<file path="src/rtl/uart_rx_fifo_if.sv">
// Receive-side register interface of uart_rx_fifo: head-of-FIFO view, pop strobe,
// error flags and occupancy. The receiver uses "slave"; a consumer uses "master".
interface uart_rx_fifo_if #(
    parameter int PAYLOAD_BITS = 8,
    parameter int FIFO_DEPTH   = 4
);
    localparam int LW = $clog2(FIFO_DEPTH) + 1;

    logic                    uart_rx_read;
    logic                    uart_rx_valid;
    logic [PAYLOAD_BITS-1:0] uart_rx_data;
    logic                    uart_rx_parity_err;
    logic                    uart_rx_frame_err;
    logic                    uart_rx_overrun;
    logic                    overrun_clear;
    logic [LW-1:0]           fifo_level;

    modport slave (
        input  uart_rx_read, overrun_clear,
        output uart_rx_valid, uart_rx_data, uart_rx_parity_err,
               uart_rx_frame_err, uart_rx_overrun, fifo_level
    );

    modport master (
        output uart_rx_read, overrun_clear,
        input  uart_rx_valid, uart_rx_data, uart_rx_parity_err,
               uart_rx_frame_err, uart_rx_overrun, fifo_level
    );
endinterface

</file>
<file path="src/rtl/uart_rx_fifo.sv">
// UART receiver with 3-point majority sampling, start-glitch rejection, optional parity
// and a first-word-fall-through receive FIFO carrying per-entry error flags.
module uart_rx_fifo #(
    parameter int CLK_HZ        = 50_000_000,
    parameter int BIT_RATE      = 9600,
    parameter int PAYLOAD_BITS  = 8,
    parameter int STOP_BITS     = 1,
    parameter int PARITY        = 0,
    parameter int FIFO_DEPTH    = 4,
    parameter int RTS_THRESHOLD = FIFO_DEPTH - 1
) (
    input  logic             clk,
    input  logic             resetn,
    input  logic             uart_rxd,
    output logic             uart_rts,
    uart_rx_fifo_if.slave    rx_if
);
    localparam int CPB = (CLK_HZ + BIT_RATE / 2) / BIT_RATE;
    localparam int MID = CPB / 2;
    localparam int CW  = $clog2(CPB);
    localparam int AW  = $clog2(FIFO_DEPTH);
    localparam int LW  = AW + 1;
    localparam int PB  = PAYLOAD_BITS;
    localparam int EW  = PB + 2;

    localparam logic [CW-1:0] CNT_LAST  = CW'(CPB - 1);
    localparam logic [CW-1:0] CNT_S0    = CW'(MID - 1);
    localparam logic [CW-1:0] CNT_S1    = CW'(MID);
    localparam logic [CW-1:0] CNT_S2    = CW'(MID + 1);
    localparam logic [3:0]    LAST_BIT  = 4'(PB - 1);
    localparam logic          STOP_LAST = (STOP_BITS == 2);
    localparam logic [LW-1:0] FULL_LVL  = LW'(FIFO_DEPTH);
    localparam logic [LW-1:0] RTS_LVL   = LW'(RTS_THRESHOLD);

    typedef enum logic [2:0] {IDLE, START, DATA, PAR, STOP} state_t;

    function automatic logic maj3(input logic a, input logic b, input logic c);
        return (a & b) | (a & c) | (b & c);
    endfunction

    state_t          state_q, state_d;
    logic            sync_q, rxs_q;
    logic [CW-1:0]   cnt_q, cnt_d;
    logic            samp0_q, samp0_d, samp1_q, samp1_d;
    logic [PB-1:0]   shift_q, shift_d;
    logic [3:0]      bidx_q, bidx_d;
    logic            sidx_q, sidx_d;
    logic            perr_q, perr_d, ferr_q, ferr_d;
    logic [AW-1:0]   wptr_q, wptr_d, rptr_q, rptr_d;
    logic [LW-1:0]   level_q, level_d;
    logic            overrun_q, overrun_d;
    logic            rts_q, rts_d;
    logic [EW-1:0]   mem_q [FIFO_DEPTH];

    logic            push, do_wr, do_pop, full, bit_v, at_mid, at_end, exp_par;
    logic [EW-1:0]   wr_word, head;

    always_comb begin
        state_d = state_q;
        cnt_d   = (cnt_q == CNT_LAST) ? '0 : cnt_q + CW'(1);
        samp0_d = (cnt_q == CNT_S0) ? rxs_q : samp0_q;
        samp1_d = (cnt_q == CNT_S1) ? rxs_q : samp1_q;
        shift_d = shift_q;
        bidx_d  = bidx_q;
        sidx_d  = sidx_q;
        perr_d  = perr_q;
        ferr_d  = ferr_q;
        push    = 1'b0;
        bit_v   = maj3(samp0_q, samp1_q, rxs_q);
        at_mid  = (cnt_q == CNT_S2);
        at_end  = (cnt_q == CNT_LAST);
        exp_par = (PARITY == 1) ? ~(^shift_q) : ^shift_q;

        case (state_q)
            IDLE: begin
                cnt_d = '0;
                if (!rxs_q) begin
                    state_d = START;
                    perr_d  = 1'b0;
                    ferr_d  = 1'b0;
                    bidx_d  = '0;
                    sidx_d  = 1'b0;
                end
            end
            START: begin
                // A start bit that reads high at mid-bit was noise on an idle line
                if (at_mid && bit_v) state_d = IDLE;
                else if (at_end)     state_d = DATA;
            end
            DATA: begin
                if (at_mid) shift_d = {bit_v, shift_q[PB-1:1]};
                if (at_end) begin
                    if (bidx_q == LAST_BIT) state_d = (PARITY != 0) ? PAR : STOP;
                    else                    bidx_d  = bidx_q + 4'd1;
                end
            end
            PAR: begin
                if (at_mid && (bit_v != exp_par)) perr_d = 1'b1;
                if (at_end) state_d = STOP;
            end
            STOP: begin
                // Push at mid of the last stop bit so the next start edge is never missed
                if (at_mid) begin
                    if (!bit_v) ferr_d = 1'b1;
                    if (sidx_q == STOP_LAST) begin
                        push    = 1'b1;
                        state_d = IDLE;
                    end
                end
                if (at_end) sidx_d = 1'b1;
            end
            default: state_d = IDLE;
        endcase
    end

    always_comb begin
        wr_word   = {ferr_d, perr_q, shift_q};
        full      = (level_q == FULL_LVL);
        do_pop    = rx_if.uart_rx_read && (level_q != '0);
        do_wr     = push && (!full || do_pop);
        wptr_d    = do_wr  ? wptr_q + AW'(1) : wptr_q;
        rptr_d    = do_pop ? rptr_q + AW'(1) : rptr_q;
        level_d   = level_q;
        case ({do_wr, do_pop})
            2'b10:   level_d = level_q + LW'(1);
            2'b01:   level_d = level_q - LW'(1);
            default: level_d = level_q;
        endcase
        // A fresh overrun takes priority over a simultaneous clear
        if (push && full && !do_pop)   overrun_d = 1'b1;
        else if (rx_if.overrun_clear)  overrun_d = 1'b0;
        else                           overrun_d = overrun_q;
        rts_d     = (level_q >= RTS_LVL);
    end

    always_ff @(posedge clk or negedge resetn) begin
        if (!resetn) begin
            state_q   <= IDLE;
            sync_q    <= 1'b1;
            rxs_q     <= 1'b1;
            cnt_q     <= '0;
            samp0_q   <= 1'b1;
            samp1_q   <= 1'b1;
            shift_q   <= '0;
            bidx_q    <= '0;
            sidx_q    <= 1'b0;
            perr_q    <= 1'b0;
            ferr_q    <= 1'b0;
            wptr_q    <= '0;
            rptr_q    <= '0;
            level_q   <= '0;
            overrun_q <= 1'b0;
            rts_q     <= 1'b1;
        end else begin
            state_q   <= state_d;
            sync_q    <= uart_rxd;
            rxs_q     <= sync_q;
            cnt_q     <= cnt_d;
            samp0_q   <= samp0_d;
            samp1_q   <= samp1_d;
            shift_q   <= shift_d;
            bidx_q    <= bidx_d;
            sidx_q    <= sidx_d;
            perr_q    <= perr_d;
            ferr_q    <= ferr_d;
            wptr_q    <= wptr_d;
            rptr_q    <= rptr_d;
            level_q   <= level_d;
            overrun_q <= overrun_d;
            rts_q     <= rts_d;
        end
    end

    always_ff @(posedge clk) begin
        if (do_wr) mem_q[wptr_q] <= wr_word;
    end

    // Head fields are masked while empty so stale storage never leaks out
    always_comb begin
        head                     = mem_q[rptr_q];
        rx_if.uart_rx_valid      = (level_q != '0);
        rx_if.uart_rx_data       = rx_if.uart_rx_valid ? head[PB-1:0] : '0;
        rx_if.uart_rx_parity_err = rx_if.uart_rx_valid && (PARITY != 0) && head[PB];
        rx_if.uart_rx_frame_err  = rx_if.uart_rx_valid && head[PB+1];
        rx_if.uart_rx_overrun    = overrun_q;
        rx_if.fifo_level         = level_q;
        uart_rts                 = rts_q;
    end
endmodule

</file>
<file path="src/flat_wrapper.sv">
// flat-port wrapper written by rule: the top's interface ports become plain ports
module uart_rx_fifo_flat 
#(
    parameter int CLK_HZ        = 50_000_000,
    parameter int BIT_RATE      = 9600,
    parameter int PAYLOAD_BITS  = 8,
    parameter int STOP_BITS     = 1,
    parameter int PARITY        = 0,
    parameter int FIFO_DEPTH    = 4,
    parameter int RTS_THRESHOLD = FIFO_DEPTH - 1
)
  (clk, resetn, uart_rxd, uart_rts, rx_if_uart_rx_read, rx_if_overrun_clear, rx_if_uart_rx_valid, rx_if_uart_rx_data, rx_if_uart_rx_parity_err, rx_if_uart_rx_frame_err, rx_if_uart_rx_overrun, rx_if_fifo_level);
  uart_rx_fifo_if #(.PAYLOAD_BITS(PAYLOAD_BITS), .FIFO_DEPTH(FIFO_DEPTH)) rx_if_i ();
  input  logic clk;
  input  logic resetn;
  input  logic uart_rxd;
  output logic uart_rts;
  input wire logic [$bits(rx_if_i.uart_rx_read)-1:0] rx_if_uart_rx_read;
  input wire logic [$bits(rx_if_i.overrun_clear)-1:0] rx_if_overrun_clear;
  output wire logic [$bits(rx_if_i.uart_rx_valid)-1:0] rx_if_uart_rx_valid;
  output wire logic [$bits(rx_if_i.uart_rx_data)-1:0] rx_if_uart_rx_data;
  output wire logic [$bits(rx_if_i.uart_rx_parity_err)-1:0] rx_if_uart_rx_parity_err;
  output wire logic [$bits(rx_if_i.uart_rx_frame_err)-1:0] rx_if_uart_rx_frame_err;
  output wire logic [$bits(rx_if_i.uart_rx_overrun)-1:0] rx_if_uart_rx_overrun;
  output wire logic [$bits(rx_if_i.fifo_level)-1:0] rx_if_fifo_level;
  assign rx_if_i.uart_rx_read = rx_if_uart_rx_read;
  assign rx_if_i.overrun_clear = rx_if_overrun_clear;
  assign rx_if_uart_rx_valid = rx_if_i.uart_rx_valid;
  assign rx_if_uart_rx_data = rx_if_i.uart_rx_data;
  assign rx_if_uart_rx_parity_err = rx_if_i.uart_rx_parity_err;
  assign rx_if_uart_rx_frame_err = rx_if_i.uart_rx_frame_err;
  assign rx_if_uart_rx_overrun = rx_if_i.uart_rx_overrun;
  assign rx_if_fifo_level = rx_if_i.fifo_level;
  uart_rx_fifo #(.CLK_HZ(CLK_HZ), .BIT_RATE(BIT_RATE), .PAYLOAD_BITS(PAYLOAD_BITS), .STOP_BITS(STOP_BITS), .PARITY(PARITY), .FIFO_DEPTH(FIFO_DEPTH), .RTS_THRESHOLD(RTS_THRESHOLD)) u_core (.clk(clk), .resetn(resetn), .uart_rxd(uart_rxd), .uart_rts(uart_rts), .rx_if(rx_if_i));
endmodule
</file>
<file path="config.mk">
export PLATFORM = ihp-sg13g2
export DESIGN_NAME = uart_rx_fifo_flat
export DESIGN_NICKNAME = d
export VERILOG_FILES = /design/src/rtl/uart_rx_fifo_if.sv /design/src/rtl/uart_rx_fifo.sv /design/src/flat_wrapper.sv
export SDC_FILE = /design/constraint.sdc
export NUM_CORES = 1
export LEC_CHECK = 0
export BUFFER_PORTS_ARGS = -buffer_cell sg13g2_buf_2
export CORE_MARGIN = 24
export CORE_UTILIZATION = 35
export DETAILED_ROUTE_END_ITERATION = 16
export GPL_ROUTABILITY_DRIVEN = 0
export RECOVER_POWER = 25
export SLEW_MARGIN = 5
export SYNTH_ARGS = -nofsm -noshare
export SYNTH_HDL_FRONTEND = slang
export SYNTH_SLANG_ARGS = --single-unit
</file>
<file path="constraint.sdc">
create_clock -name clk -period 1.25 [get_ports clk]
set_input_delay 0.25 -clock clk [delete_from_list [all_inputs] [get_ports clk]]
set_output_delay 0.25 -clock clk [all_outputs]
set_load 0.01 [all_outputs]
</file>
==> results.md, run 1 <==
- Violated checks: max-fanout violations
- Starting Density: 36.2%
- CTS tree: built
- Routed WL: 11.0 mm
- Crit path kind: reg2out
- Ranking of synthesized cells by area: dfrbpq_1, mux2_1, mux4_1, nand2_1, nor2_1
- Post-DRT Antenna Nets: 0
- Power Dens Cells: 818 nW/um^2
- Vias in the first global route: 2787
- Worst path max stage delay: 0.22 ns
- Final Max Slew Viols: 0
- Initial antenna violation count: 0
- Cell family with most CP delay: multiplexers
- IO Pins: 21
- CTS Buf Count: 17
- DP Area: 7600 um^2
- Layout Nets: 459
- N_diodes: 0
- Die area: 35500 um^2
- Max-fanout violation count: 1
- Post-DP HPWL: 8.08 mm
- Seq/Total Area, Yosys: 56.1%
- Status: finished with violations
- Setup TNS Final: 0 ns
- Max VDD drop: 0.0196 V
- CP Data Required Time: 1.00 ns
- Input/output buffers: 19
- F_max: 811 MHz
- Row count: 36
- Yosys cell types: 36
- Minimum clock period: 1.23 ns
- Drt first pass iters: 4
- RSZ-0062 raised after global routing: yes
- Worst path slowest cell: mux4_1
- Clock Path Buffers: 2
- Area grow syn2layout: 25.7%
- Drt wl/cell: 24.3 um
- GRT Total Usage: 4.33%
- Leak: 709 nW
- Core footprint: 19100 um^2
- Post-Syn Area per Cell: 21.0 um^2
- Largest net degree at the start of global routing: 17
- Levels on crit path: 4
- DR vias: 2690
- Count of final hold-check violations: 0
- Setup WS post-layout: 0.0162 ns
- Final setup violation count: 0
- Critical path launch point type: flip-flop
- Worst-Skew Late Latency: 0.29 ns
- Slew of the pin with the lowest slew margin: 0.246 ns
- Worst clock skew: 0.00417 ns
- Via density: 5.94
- Setup WS pre-CTS: -0.0613 ns
- Worst path bufs/invs: 2
- Slew headroom: 90.2%
- Critical Path AT: 0.98 ns
- Die height: 188 um
- Syn Inst Count: 328
- Grt ovf: 0
- CP Capture Type: output pin
- Die W: 188 um
- Clock transition at path regs: 0.03 ns
- Worst-path fanout max: 6
- Critical-path cell list: buf_8 > mux4_1 > and2_1 > buf_8
- Fraction of the cycle the final worst path needs: 98.7%
- DRC viols: 0
- Launch point of the worst path: u_core.rptr_q[0]
- Cell taking the most area after synthesis: dfrbpq_1
- Placed Cells: 418
- Non-filler cells, final: 453
- Post-layout instance area: 8670 um^2
- Mapped Area: 6900 um^2
- Hold Path Stages: 2
- Hold WS: 0.0605 ns
- Max_cap viols: 0
- Most frequent CP cell: buf_8
- Root buffer cell: buf_8
- R2R Path End: u_core.samp1_q
- FF+latch count, synth: 79
- CP endpoint: rx_if_uart_rx_data[4]
- First-pass GRT wire length: 17.6 mm
- R2R Setup Slk: 0.05 ns
- Tap Count: 0
- Worst r2r src: u_core.cnt_q[10]
- Share of cells above drive strength 1: 20.3%
- R2r worst-path depth: 7
- Hold Path Class: in2reg
- Drt first-iter violations: 106
- Clock sinks: 79
- Share of the synthesized area in the top cell type: 56.1%
- Ys Warns: 1
- H-tree depth: 4
[cell usage after synthesis]
master    number
a21o_1         6
a21oi_1        4
a221oi_1       1
a22oi_1        2
and2_1        13
and4_1         2
buf_1         12
buf_2          3
buf_4          1
buf_8          2
dfrbpq_1      79
inv_1          8
mux2_1        40
mux2_2         1
mux4_1         9
nand2_1       23
nand2_2        1
nand2b_1       8
nand3_1        6
nand3b_1       7
nand4_1        9
nor2_1        23
nor2b_1        4
nor3_1        14
nor4_1         5
nor4_2         2
o21ai_1       17
or2_2          3
or3_1          1
or3_2          1
or4_1          2
or4_2          2
tiehi          1
tielo          1
xnor2_1        8
xor2_1         7
[worst register-to-register path: cells and delay by family (launching register included)]
family	cells	stage delay, ns
and+or+nand+nor	3	0.43
buffers and inverters	3	0.30
DFF	1	0.17
muxes	1	0.19
[report_power, final]
part | total (mW) | internal, mW | switching [mW]
Sequential | 3.61 | 3.56 | 0.0498
Clock | 2.72 | 1.91 | 0.804
Combinational | 0.764 | 0.485 | 0.279
Total | 7.10 | 5.96 | 1.13
[timing repair]
item | CTS | global route
setup endpoints to repair | 23 | 65
hold buffers | 0 | 0
pin swaps | 8 | 19
resized for setup | 14 | 23
setup buffers | 8 | 9
[final cells by class]
cell class	instances	area, um^2
tie cells	37	269
clock buffers	17	749
inverters	8	43.5
clock inverters	1	5.44
repair buffers	90	846
fillers	1089	10400
flip-flops and latches	79	3880
multi-input cells	221	2880
[per-stage QoR]
stage	utilization [%]	power, mW
after floorplan	-	4.18
after global placement	39.9	4.31
after detailed placement	39.9	4.32
after CTS	44.5	7.12
after global routing	45.5	7.29
final	45.5	7.10
[worst min-delay path by stage]
| stage | from | to | slack (ns) |
|---|---|---|---|
| 2_1_floorplan | u_core.sync_q | u_core.rxs_q | 0.18 |
| 3_3_place_gp | u_core.sync_q | u_core.rxs_q | 0.19 |
| 3_5_place_dp | u_core.sync_q | u_core.rxs_q | 0.19 |
| 4_1_cts | uart_rxd | u_core.sync_q | 0.05 |
| 5_1_grt | uart_rxd | u_core.sync_q | 0.05 |
| 6_report | uart_rxd | u_core.sync_q | 0.06 |
[state kept, by name, indices dropped and copies added (netlist names), 2 cells and up]
signal                   flops
u_core.shift_q               8
u_core.cnt_q                13
u_core.wptr_q                2
u_core.bidx_q                4
u_core.rptr_q                2
u_core.rx_if.fifo_level      3
u_core.mem_q                36
u_core.state_q               3
[kinds of logic after synthesis]
family | share of synthesized area, %
mux | 15.8
other cells | 0.210
buf+inv | 3.18
simple gates | 17.2
xor+xnor | 3.15
compound gates | 4.39
flops | 56.1
[cells in the final DEF, fill, tap and decap left out, types with 8 or more instances in the layout]
master and n:
nand2_1 23, o21ai_1 17, and2_1 13, buf_2 37, dfrbpq_1 72, buf_16 16
mux4_1 9, nand4_1 9, nor2_1 23, buf_1 42, xnor2_1 8, inv_1 9
nand2b_1 8, nor3_1 9, tiehi 36, mux2_1 40
[routing by layer]
metal   track usage (%)  routed length, um  vias to the layer above
Metal1                -                  -                     1443
Metal2             10.8               6070                     1205
Metal3             6.93               4760                       42
Metal4                0                178                        0
Metal5                0                  0                        -
Note: power is estimated with default switching activity, not from simulation.
==> run 2: changes to the inputs <==
--- a/config.mk
+++ b/config.mk
@@ -5,11 +5,13 @@
 export SDC_FILE = /design/constraint.sdc
 export NUM_CORES = 1
 export LEC_CHECK = 0
+export ABC_AREA = 1
 export BUFFER_PORTS_ARGS = -buffer_cell sg13g2_buf_2
 export CORE_MARGIN = 24
 export CORE_UTILIZATION = 35
 export DETAILED_ROUTE_END_ITERATION = 16
 export GPL_ROUTABILITY_DRIVEN = 0
+export GPL_TIMING_DRIVEN = 0
 export RECOVER_POWER = 25
 export SLEW_MARGIN = 5
 export SYNTH_ARGS = -nofsm -noshare
==> run 2 against run 1 <==
  * Worst setup slack worse by 0.31 ns
  * The run ends with max-fanout violations, negative setup slack unresolved
  * Count of clock-buffer cells in the layout unchanged
  * Critical path depth increased by 13
  * Critical endpoint is now u_core.samp0_q
  * Global-route usage up 1.2 points
  * Fmax down 20%
  * Area after synthesis barely moved
  * Cell count is 35% higher
  * Sequential power grew 11%
  * Synthesized cell count grew 33%
  * Sequential cell count unchanged
  * Sequential share of layout area down 5.4 points
==> results.md, run 2 <==
- Status: finished with violations (unchanged)
- Violated checks: max-fanout violations, negative setup slack (was max-fanout violations)
- Vias in the first global route: 3480 (was 2787)
- Share of cells above drive strength 1: 28.4% (was 20.3%)
- DRC viols: 0 (unchanged)
- Final core occ: 51.9% (was 45.5%)
- Slew headroom: 89.7% (was 90.2%)
- Post-layout instance area: 9890 um^2 (was 8670 um^2)
- Cell taking the most area after synthesis: dfrbpq_1 (unchanged)
- Worst-Skew Late Latency: 0.29 ns (about the same)
- Sequential Power Share: 42.8% (was 50.9%)
- Max_cap viols: 0 (unchanged)
- Die height: 188 um (about the same)
- R2R Setup Slk: -0.30 ns (was 0.05 ns)
- Critical Path AT: 1.71 ns (was 0.98 ns)
- Row count: 36 (unchanged)
- Starting Density: 36.2% (about the same)
- Final Max Slew Viols: 0 (unchanged)
- Fraction of the cycle the final worst path needs: 124% (was 98.7%)
- Die W: 188 um (about the same)
- Final setup violation count: 62 (was 0)
- Placed Cells: 516 (was 418)
- Clock transition at path regs: 0.03 ns (about the same)
- Max VDD drop: 0.00772 V (was 0.0196 V)
- Switching pwr: 2.27 mW (was 1.13 mW)
- Hold path startpoint: uart_rxd (unchanged)
- R2r worst-path depth: 17 (was 7)
- Ranking of synthesized cells by area: dfrbpq_1, nand2_1, o21ai_1, inv_1, nand3_1 (was dfrbpq_1, mux2_1, mux4_1, nand2_1, nor2_1)
- DR vias: 3455 (was 2690)
- Most used DFF post-synth: dfrbpq_1 (unchanged)
- Top reg by flops: u_core.mem_q (unchanged)
- Filler instances: 1043 (was 1089)
- Max reg flops: 36 (unchanged)
- Synth cell count leaders: nand2_1, dfrbpq_1, o21ai_1 (was dfrbpq_1, mux2_1, nand2_1, nor2_1, o21ai_1)
- CTS Buf Count: 17 (unchanged)
- Post-DRT Antenna Nets: 0 (unchanged)
- Non-filler cells, final: 610 (was 453)
- Largest net degree at the start of global routing: 17 (unchanged)
- H-tree depth: 4 (unchanged)
- Mapped Area: 6910 um^2 (was 6900 um^2)
- Drt first-iter violations: 247 (was 106)
- Grt ovf: 0 (unchanged)
- Via density: 5.66 (was 5.94)
- Worst-path fanout max: 2 (was 6)
- Commonest cells after routing, fill and taps aside: buf_1, dfrbpq_1, o21ai_1 (was dfrbpq_1, buf_1, mux2_1)
- N_diodes: 0 (unchanged)
- Drt first pass iters: 4 (unchanged)
- DP Area: 7510 um^2 (was 7600 um^2)
- Power Dens Cells: 950 nW/um^2 (was 818 nW/um^2)
- Metal3 wire length: 5.62 mm (was 4.76 mm)
- Layout Nets: 616 (was 459)
- Routed WL: 14.8 mm (was 11.0 mm)
- Slew of the pin with the lowest slew margin: 0.258 ns (was 0.246 ns)
- Ys Warns: 1 (unchanged)
- Clock sinks: 79 (unchanged)
- Critical path launch point type: flip-flop (unchanged)
- R2R Path End: u_core.samp0_q (was u_core.samp1_q)
- Pint: 7.13 mW (was 5.96 mW)
- CP Data Required Time: 1.41 ns (was 1.00 ns)
- Area grow syn2layout: 43.3% (was 25.7%)
- Leak: 656 nW (was 709 nW)
- Minimum clock period: 1.55 ns (was 1.23 ns)
- Worst r2r src: u_core.cnt_q[5] (was u_core.cnt_q[10])
- GRT Total Usage: 5.55% (was 4.33%)
- CP Capture Type: flip-flop (was output pin)
- Most frequent cell after synthesis: nand2_1 (was dfrbpq_1)
- Hold Path Stages: 2 (unchanged)
- Tap Count: 0 (unchanged)
- Top Registers: u_core.mem_q: 36 flops, u_core.cnt_q: 13 flops, u_core.shift_q: 8 flops (unchanged)
- Setup WS post-layout: -0.296 ns (was 0.0162 ns)
- Initial antenna violation count: 0 (unchanged)
- RSZ-0062 raised after global routing: yes (unchanged)
- FF+latch count, synth: 79 (unchanged)
- Hold Path End: u_core.sync_q (unchanged)
- Count of final hold-check violations: 0 (unchanged)
- WL Metal2: 8.57 mm (was 6.07 mm)
- Crit path kind: reg2reg (was reg2out)
- Drt wl/cell: 24.3 um (about the same)
- Setup WS pre-CTS: -0.573 ns (was -0.0613 ns)
- Core footprint: 19100 um^2 (unchanged)
- Setup TNS Final: -8.64 ns (was 0 ns)
- Max-fanout violation count: 1 (unchanged)
- Post-DP HPWL: 9.00 mm (was 8.08 mm)
- F_max: 647 MHz (was 811 MHz)
- Root buffer cell: buf_8 (unchanged)
- Die area: 35500 um^2 (about the same)
- Share of the synthesized area in the top cell type: 56.0% (was 56.1%)
- Input/output buffers: 19 (unchanged)
- Clock Path Buffers: 2 (unchanged)
- First-pass GRT wire length: 22.8 mm (was 17.6 mm)
- Yosys cell types: 28 (was 36)
- CTS tree: built (unchanged)
- Syn Inst Count: 437 (was 328)
- Worst clock skew: 0.00447 ns (was 0.00417 ns)
- Switching Share: 24.1% (was 16.0%)
- WL Metal4: 632 um (was 178 um)
- Hold Path Class: in2reg (unchanged)
- Post-Syn Area per Cell: 15.8 um^2 (was 21.0 um^2)
- IO Pins: 21 (unchanged)
- Logic pwr share: 28.2% (was 10.8%)
- Seq/Total Area, Yosys: 56.0% (was 56.1%)
- Clock power share: 29.0% (was 38.3%)
run 2: timing repair:
| item | CTS | global route |
|---|---|---|
| resized for setup | 101 | 72 |
| pin swaps | 30 | 33 |
| hold endpoints to repair | 0 | 0 |
| hold buffers | 0 | 0 |
| setup endpoints to repair | 63 | 78 |
| setup buffers | 58 | 29 |
run 2: power groups by stage:
| stage | Combinational (mW) | Sequential, mW | Clock, mW |
|---|---|---|---|
| after floorplan | 0.906 | 3.98 | 0 |
| after global placement | 1.37 | 3.99 | 0 |
| after CTS | 2.20 | 3.99 | 2.75 |
| after detailed placement | 1.46 | 4.01 | 0 |
| after global routing | 2.89 | 4.05 | 2.87 |
| final | 2.65 | 4.02 | 2.73 |
run 2: per-layer routing:
metal	up-vias	share of wire [%]	GRT usage, %
Metal1	1795	-	-
Metal5	-	0	0
Metal2	1560	58	15.0
Metal3	100	38	7.94
Metal4	0	4.3	0.0869
run 2: layout make-up:
type                            instances  area, um^2  area share (%)
Clock inverter                          1        5.44          0.0550
Inverter                               55         343            3.47
Clock buffer                           17         749            7.57
Multi-Input combinational cell        287        2680            27.1
Timing Repair Buffer                  120        1570            15.9
Tie cell                               37         269            2.71
Sequential cell                        79        3900            39.4
Buffer                                 14         377            3.81
run 2: how the worst max path moves through the flow:
stage,startpoint,to,slack [ns],cells after the start
finish,u_core.cnt_q[5],u_core.samp0_q,-0.30,17
global route,u_core.cnt_q[3],u_core.mem_q[3][1],-0.41,12
CTS,u_core.cnt_q[2],u_core.mem_q[3][9],-0.24,12
detailed placement,u_core.cnt_q[11],u_core.mem_q[3][9],-0.57,12
global placement,u_core.cnt_q[11],u_core.mem_q[3][9],-0.19,10
floorplan,u_core.cnt_q[11],u_core.mem_q[1][9],0.04,10
run 2: per-stage QoR:
step / hold slack, ns / power (mW)
4_1_cts: 0.0527 / 8.94
5_1_grt: 0.0457 / 9.80
3_5_place_dp: 0.186 / 5.47
2_1_floorplan: 0.184 / 4.89
6_report: 0.0640 / 9.40
3_3_place_gp: 0.189 / 5.36
run 2: kinds of logic (layout without fill, tap and decap cells):
kind of cell | Yosys count | after routing | share of synthesized area, %
DFF | 79 | 79 | 56.0
other | 2 | 37 | 0.210
xor gates and xnor gates | 5 | 5 | 1.05
and+or+nand+nor | 196 | 196 | 23.5
AOI/OAI and AO/OA | 86 | 86 | 11.4
buffers and inverters | 69 | 207 | 7.75
run 2: critical path: stages (launching register included):
cell and delay, ns:
dfrbpq_2 0.20, inv_4 0.03, nor2_2 0.06, buf_2 0.08
buf_1 0.06, buf_1 0.06, buf_1 0.07, buf_1 0.06
buf_1 0.06, buf_1 0.07, buf_1 0.06, buf_1 0.08
buf_1 0.08, buf_1 0.08, buf_2 0.08, buf_1 0.07
nand3_1 0.11, o21ai_1 0.12
==> run 3: changes to the inputs <==
--- a/config.mk
+++ b/config.mk
@@ -12,7 +12,6 @@
 export DETAILED_ROUTE_END_ITERATION = 16
 export GPL_ROUTABILITY_DRIVEN = 0
 export GPL_TIMING_DRIVEN = 0
-export RECOVER_POWER = 25
 export SLEW_MARGIN = 5
 export SYNTH_ARGS = -nofsm -noshare
 export SYNTH_HDL_FRONTEND = slang
==> run 3 against run 2 <==
  * The flow still finishes with violations (max-fanout violations, negative setup slack)
  * Wire length barely moved
  * Via count barely moved
  * Global-route usage did not move
==> results.md, run 3 (same netlist as run 2, synthesis figures left out) <==
- Top reg by flops: u_core.mem_q (unchanged)
- H-tree depth: 4 (unchanged)
- Critical path launch point type: flip-flop (unchanged)
- Max reg flops: 36 (unchanged)
- Worst-path fanout max: 2 (unchanged)
- Worst path max stage delay: 0.20 ns (about the same)
- Input/output buffers: 19 (unchanged)
- Slew of the pin with the lowest slew margin: 0.258 ns (about the same)
- Max VDD drop: 0.00772 V (about the same)
- Setup WS post-layout: -0.296 ns (about the same)
- Tap Count: 0 (unchanged)
- Worst clock skew: 0.00463 ns (was 0.00447 ns)
- GRT Total Usage: 5.55% (unchanged)
- Slew headroom: 89.7% (about the same)
- Setup TNS Final: -8.73 ns (was -8.64 ns)
- Max-fanout violation count: 1 (unchanged)
- Hold WS: 0.0640 ns (about the same)
- Leak: 656 nW (about the same)
- Fraction of the cycle the final worst path needs: 124% (about the same)
- Routed WL: 14.8 mm (about the same)
- Initial antenna violation count: 0 (unchanged)
- Count of final hold-check violations: 0 (unchanged)
- Status: finished with violations (unchanged)
- Die area: 35500 um^2 (unchanged)
- CTS tree: built (unchanged)
- N_diodes: 0 (unchanged)
- Switching Share: 24.1% (about the same)
- Minimum clock period: 1.55 ns (about the same)
- Drt first-iter violations: 248 (was 247)
- Critical Path AT: 1.71 ns (about the same)
- Clock power share: 29.0% (about the same)
- Row count: 36 (unchanged)
- FF/Latch Area: 3900 um^2 (about the same)
- Core footprint: 19100 um^2 (unchanged)
- Logic pwr share: 28.2% (about the same)
- Crit path kind: reg2reg (unchanged)
- Setup WS pre-CTS: -0.573 ns (unchanged)
- Clock transition at path regs: 0.03 ns (about the same)
- Most frequent CP cell: buf_1 (unchanged)
- Hold Path Class: in2reg (unchanged)
- Critical-path cell list: inv_4 > nor2_2 > buf_2 > buf_1 > buf_1 > buf_1 > buf_1 > buf_1 > buf_1 > buf_1 > buf_1 > buf_1 > buf_1 > buf_2 > buf_1 > nand3_1 > o21ai_1 (unchanged)
- Final core occ: 51.9% (about the same)
- F_max: 647 MHz (about the same)
- Top Registers: u_core.mem_q: 36 flops, u_core.cnt_q: 13 flops, u_core.shift_q: 8 flops (unchanged)
- Die height: 188 um (unchanged)
- Clock sinks: 79 (unchanged)
- Vias in the first global route: 3480 (unchanged)
- Filler instances: 1042 (was 1043)
- DRC viols: 0 (unchanged)
- Final Max Slew Viols: 0 (unchanged)
- Power Dens Cells: 950 nW/um^2 (about the same)
- Area of the multi-input gates: 2690 um^2 (was 2680 um^2)
- Largest net degree at the start of global routing: 17 (unchanged)
- Pint: 7.14 mW (was 7.13 mW)
- Final setup violation count: 62 (unchanged)
- Worst path bufs/invs: 14 (unchanged)
- Switching pwr: 2.27 mW (about the same)
- CP Capture Type: flip-flop (unchanged)
- IO Pins: 21 (unchanged)
- RSZ-0062 raised after global routing: yes (unchanged)
- Max_cap viols: 0 (unchanged)
- Sequential Power Share: 42.8% (about the same)
- Via density: 5.66 (about the same)
- Starting Density: 36.2% (unchanged)
- Layout Nets: 616 (unchanged)
- DR vias: 3452 (was 3455)
- Die W: 188 um (unchanged)
- CP Data Required Time: 1.41 ns (about the same)
- Cell family with most CP delay: buffers and inverters (unchanged)
- Root buffer cell: buf_8 (unchanged)
- Post-DRT Antenna Nets: 0 (unchanged)
- CTS Buf Count: 17 (unchanged)
- Drt first pass iters: 4 (unchanged)
- Worst-Skew Late Latency: 0.29 ns (about the same)
- Violated checks: max-fanout violations, negative setup slack (unchanged)
- First-pass GRT wire length: 22.8 mm (unchanged)
- Clock Path Buffers: 2 (unchanged)
- Post-DP HPWL: 9.00 mm (unchanged)
- Share of cells above drive strength 1: 28.9% (was 28.4%)
- Area grow syn2layout: 43.4% (was 43.3%)
- Worst path slowest cell: dfrbpq_2 (unchanged)
- Commonest cells after routing, fill and taps aside: buf_1, dfrbpq_1, o21ai_1 (unchanged)
- Grt ovf: 0 (unchanged)
- Drt wl/cell: 24.3 um (about the same)
[run 3: cell count changes in the layout (fill, tap and decap cells not counted)]
| cell | previous run | this run |
|---|---|---|
| nor3_1 | 12 | 11 |
| buf_2 | 30 | 31 |
| dfrbpq_1 | 65 | 64 |
| dfrbpq_2 | 14 | 15 |
| nor3_2 | 4 | 5 |
| buf_1 | 65 | 64 |
[run 3: area by class of cell]
type / instances / area share [%]
tie cells: 37 / 2.71
clock inverters: 1 / 0.0550
multi-input cells: 287 / 27.1
repair buffers: 120 / 15.9
plain buffers: 14 / 3.81
flip-flops and latches: 79 / 39.3
clock buffers: 17 / 7.57
inverters: 55 / 3.46
[run 3: worst register-to-register path: cells and delay by family, from the launching register on]
family	cells	stage delay [ns]
buffers and inverters	14	0.94
flip-flops	1	0.20
AO/OA/AOI/OAI	1	0.12
AND/OR/NAND/NOR	2	0.17
[run 3: path summary, 6_finish.rpt]
path                       cells past startpoint          endpoint  slack [ns]            start
setup / recovery                              17    u_core.samp0_q       -0.30  u_core.cnt_q[5]
hold / removal                                 2     u_core.sync_q        0.06         uart_rxd
min in group asynchronous                      2  u_core.bidx_q[2]        0.25           resetn
setup reg to reg                              17    u_core.samp0_q       -0.30  u_core.cnt_q[5]
max in group asynchronous                      3   u_core.cnt_q[1]        0.63           resetn
hold reg to reg                                0      u_core.rxs_q        0.19    u_core.sync_q
[run 3: power groups by stage]
stage | Sequential, mW | Clock (mW) | Combinational (mW)
global route | 4.06 | 2.87 | 2.89
detailed placement | 4.01 | 0 | 1.46
finish | 4.03 | 2.73 | 2.65
CTS | 3.99 | 2.75 | 2.20
floorplan | 3.98 | 0 | 0.906
global placement | 3.99 | 0 | 1.37
[run 3: metrics by stage]
| stage | power (mW) | cells | area, um^2 |
|---|---|---|---|
| 2_1_floorplan | 4.89 | 472 | 7160 |
| 3_3_place_gp | 5.36 | 491 | 7330 |
| 3_5_place_dp | 5.47 | 516 | 7510 |
| 4_1_cts | 8.94 | 592 | 9440 |
| 5_1_grt | 9.81 | 610 | 9900 |
| 6_report | 9.41 | 610 | 9900 |
[run 3: what timing repair did]
item                                   4_1_cts  5_1_grt
hold buffers                                 0        0
resized for setup                          101       72
pin swaps                                   30       33
setup endpoints to repair                   63       78
setup buffers                               58       29
endpoints found under the hold margin        0        0
[run 3: per-layer routing]
metal	up-vias	GRT usage, %	wire length, um
Metal5	-	0	0
Metal1	1794	-	-
Metal3	103	7.94	5620
Metal4	0	0.0869	662
Metal2	1555	15.0	8530
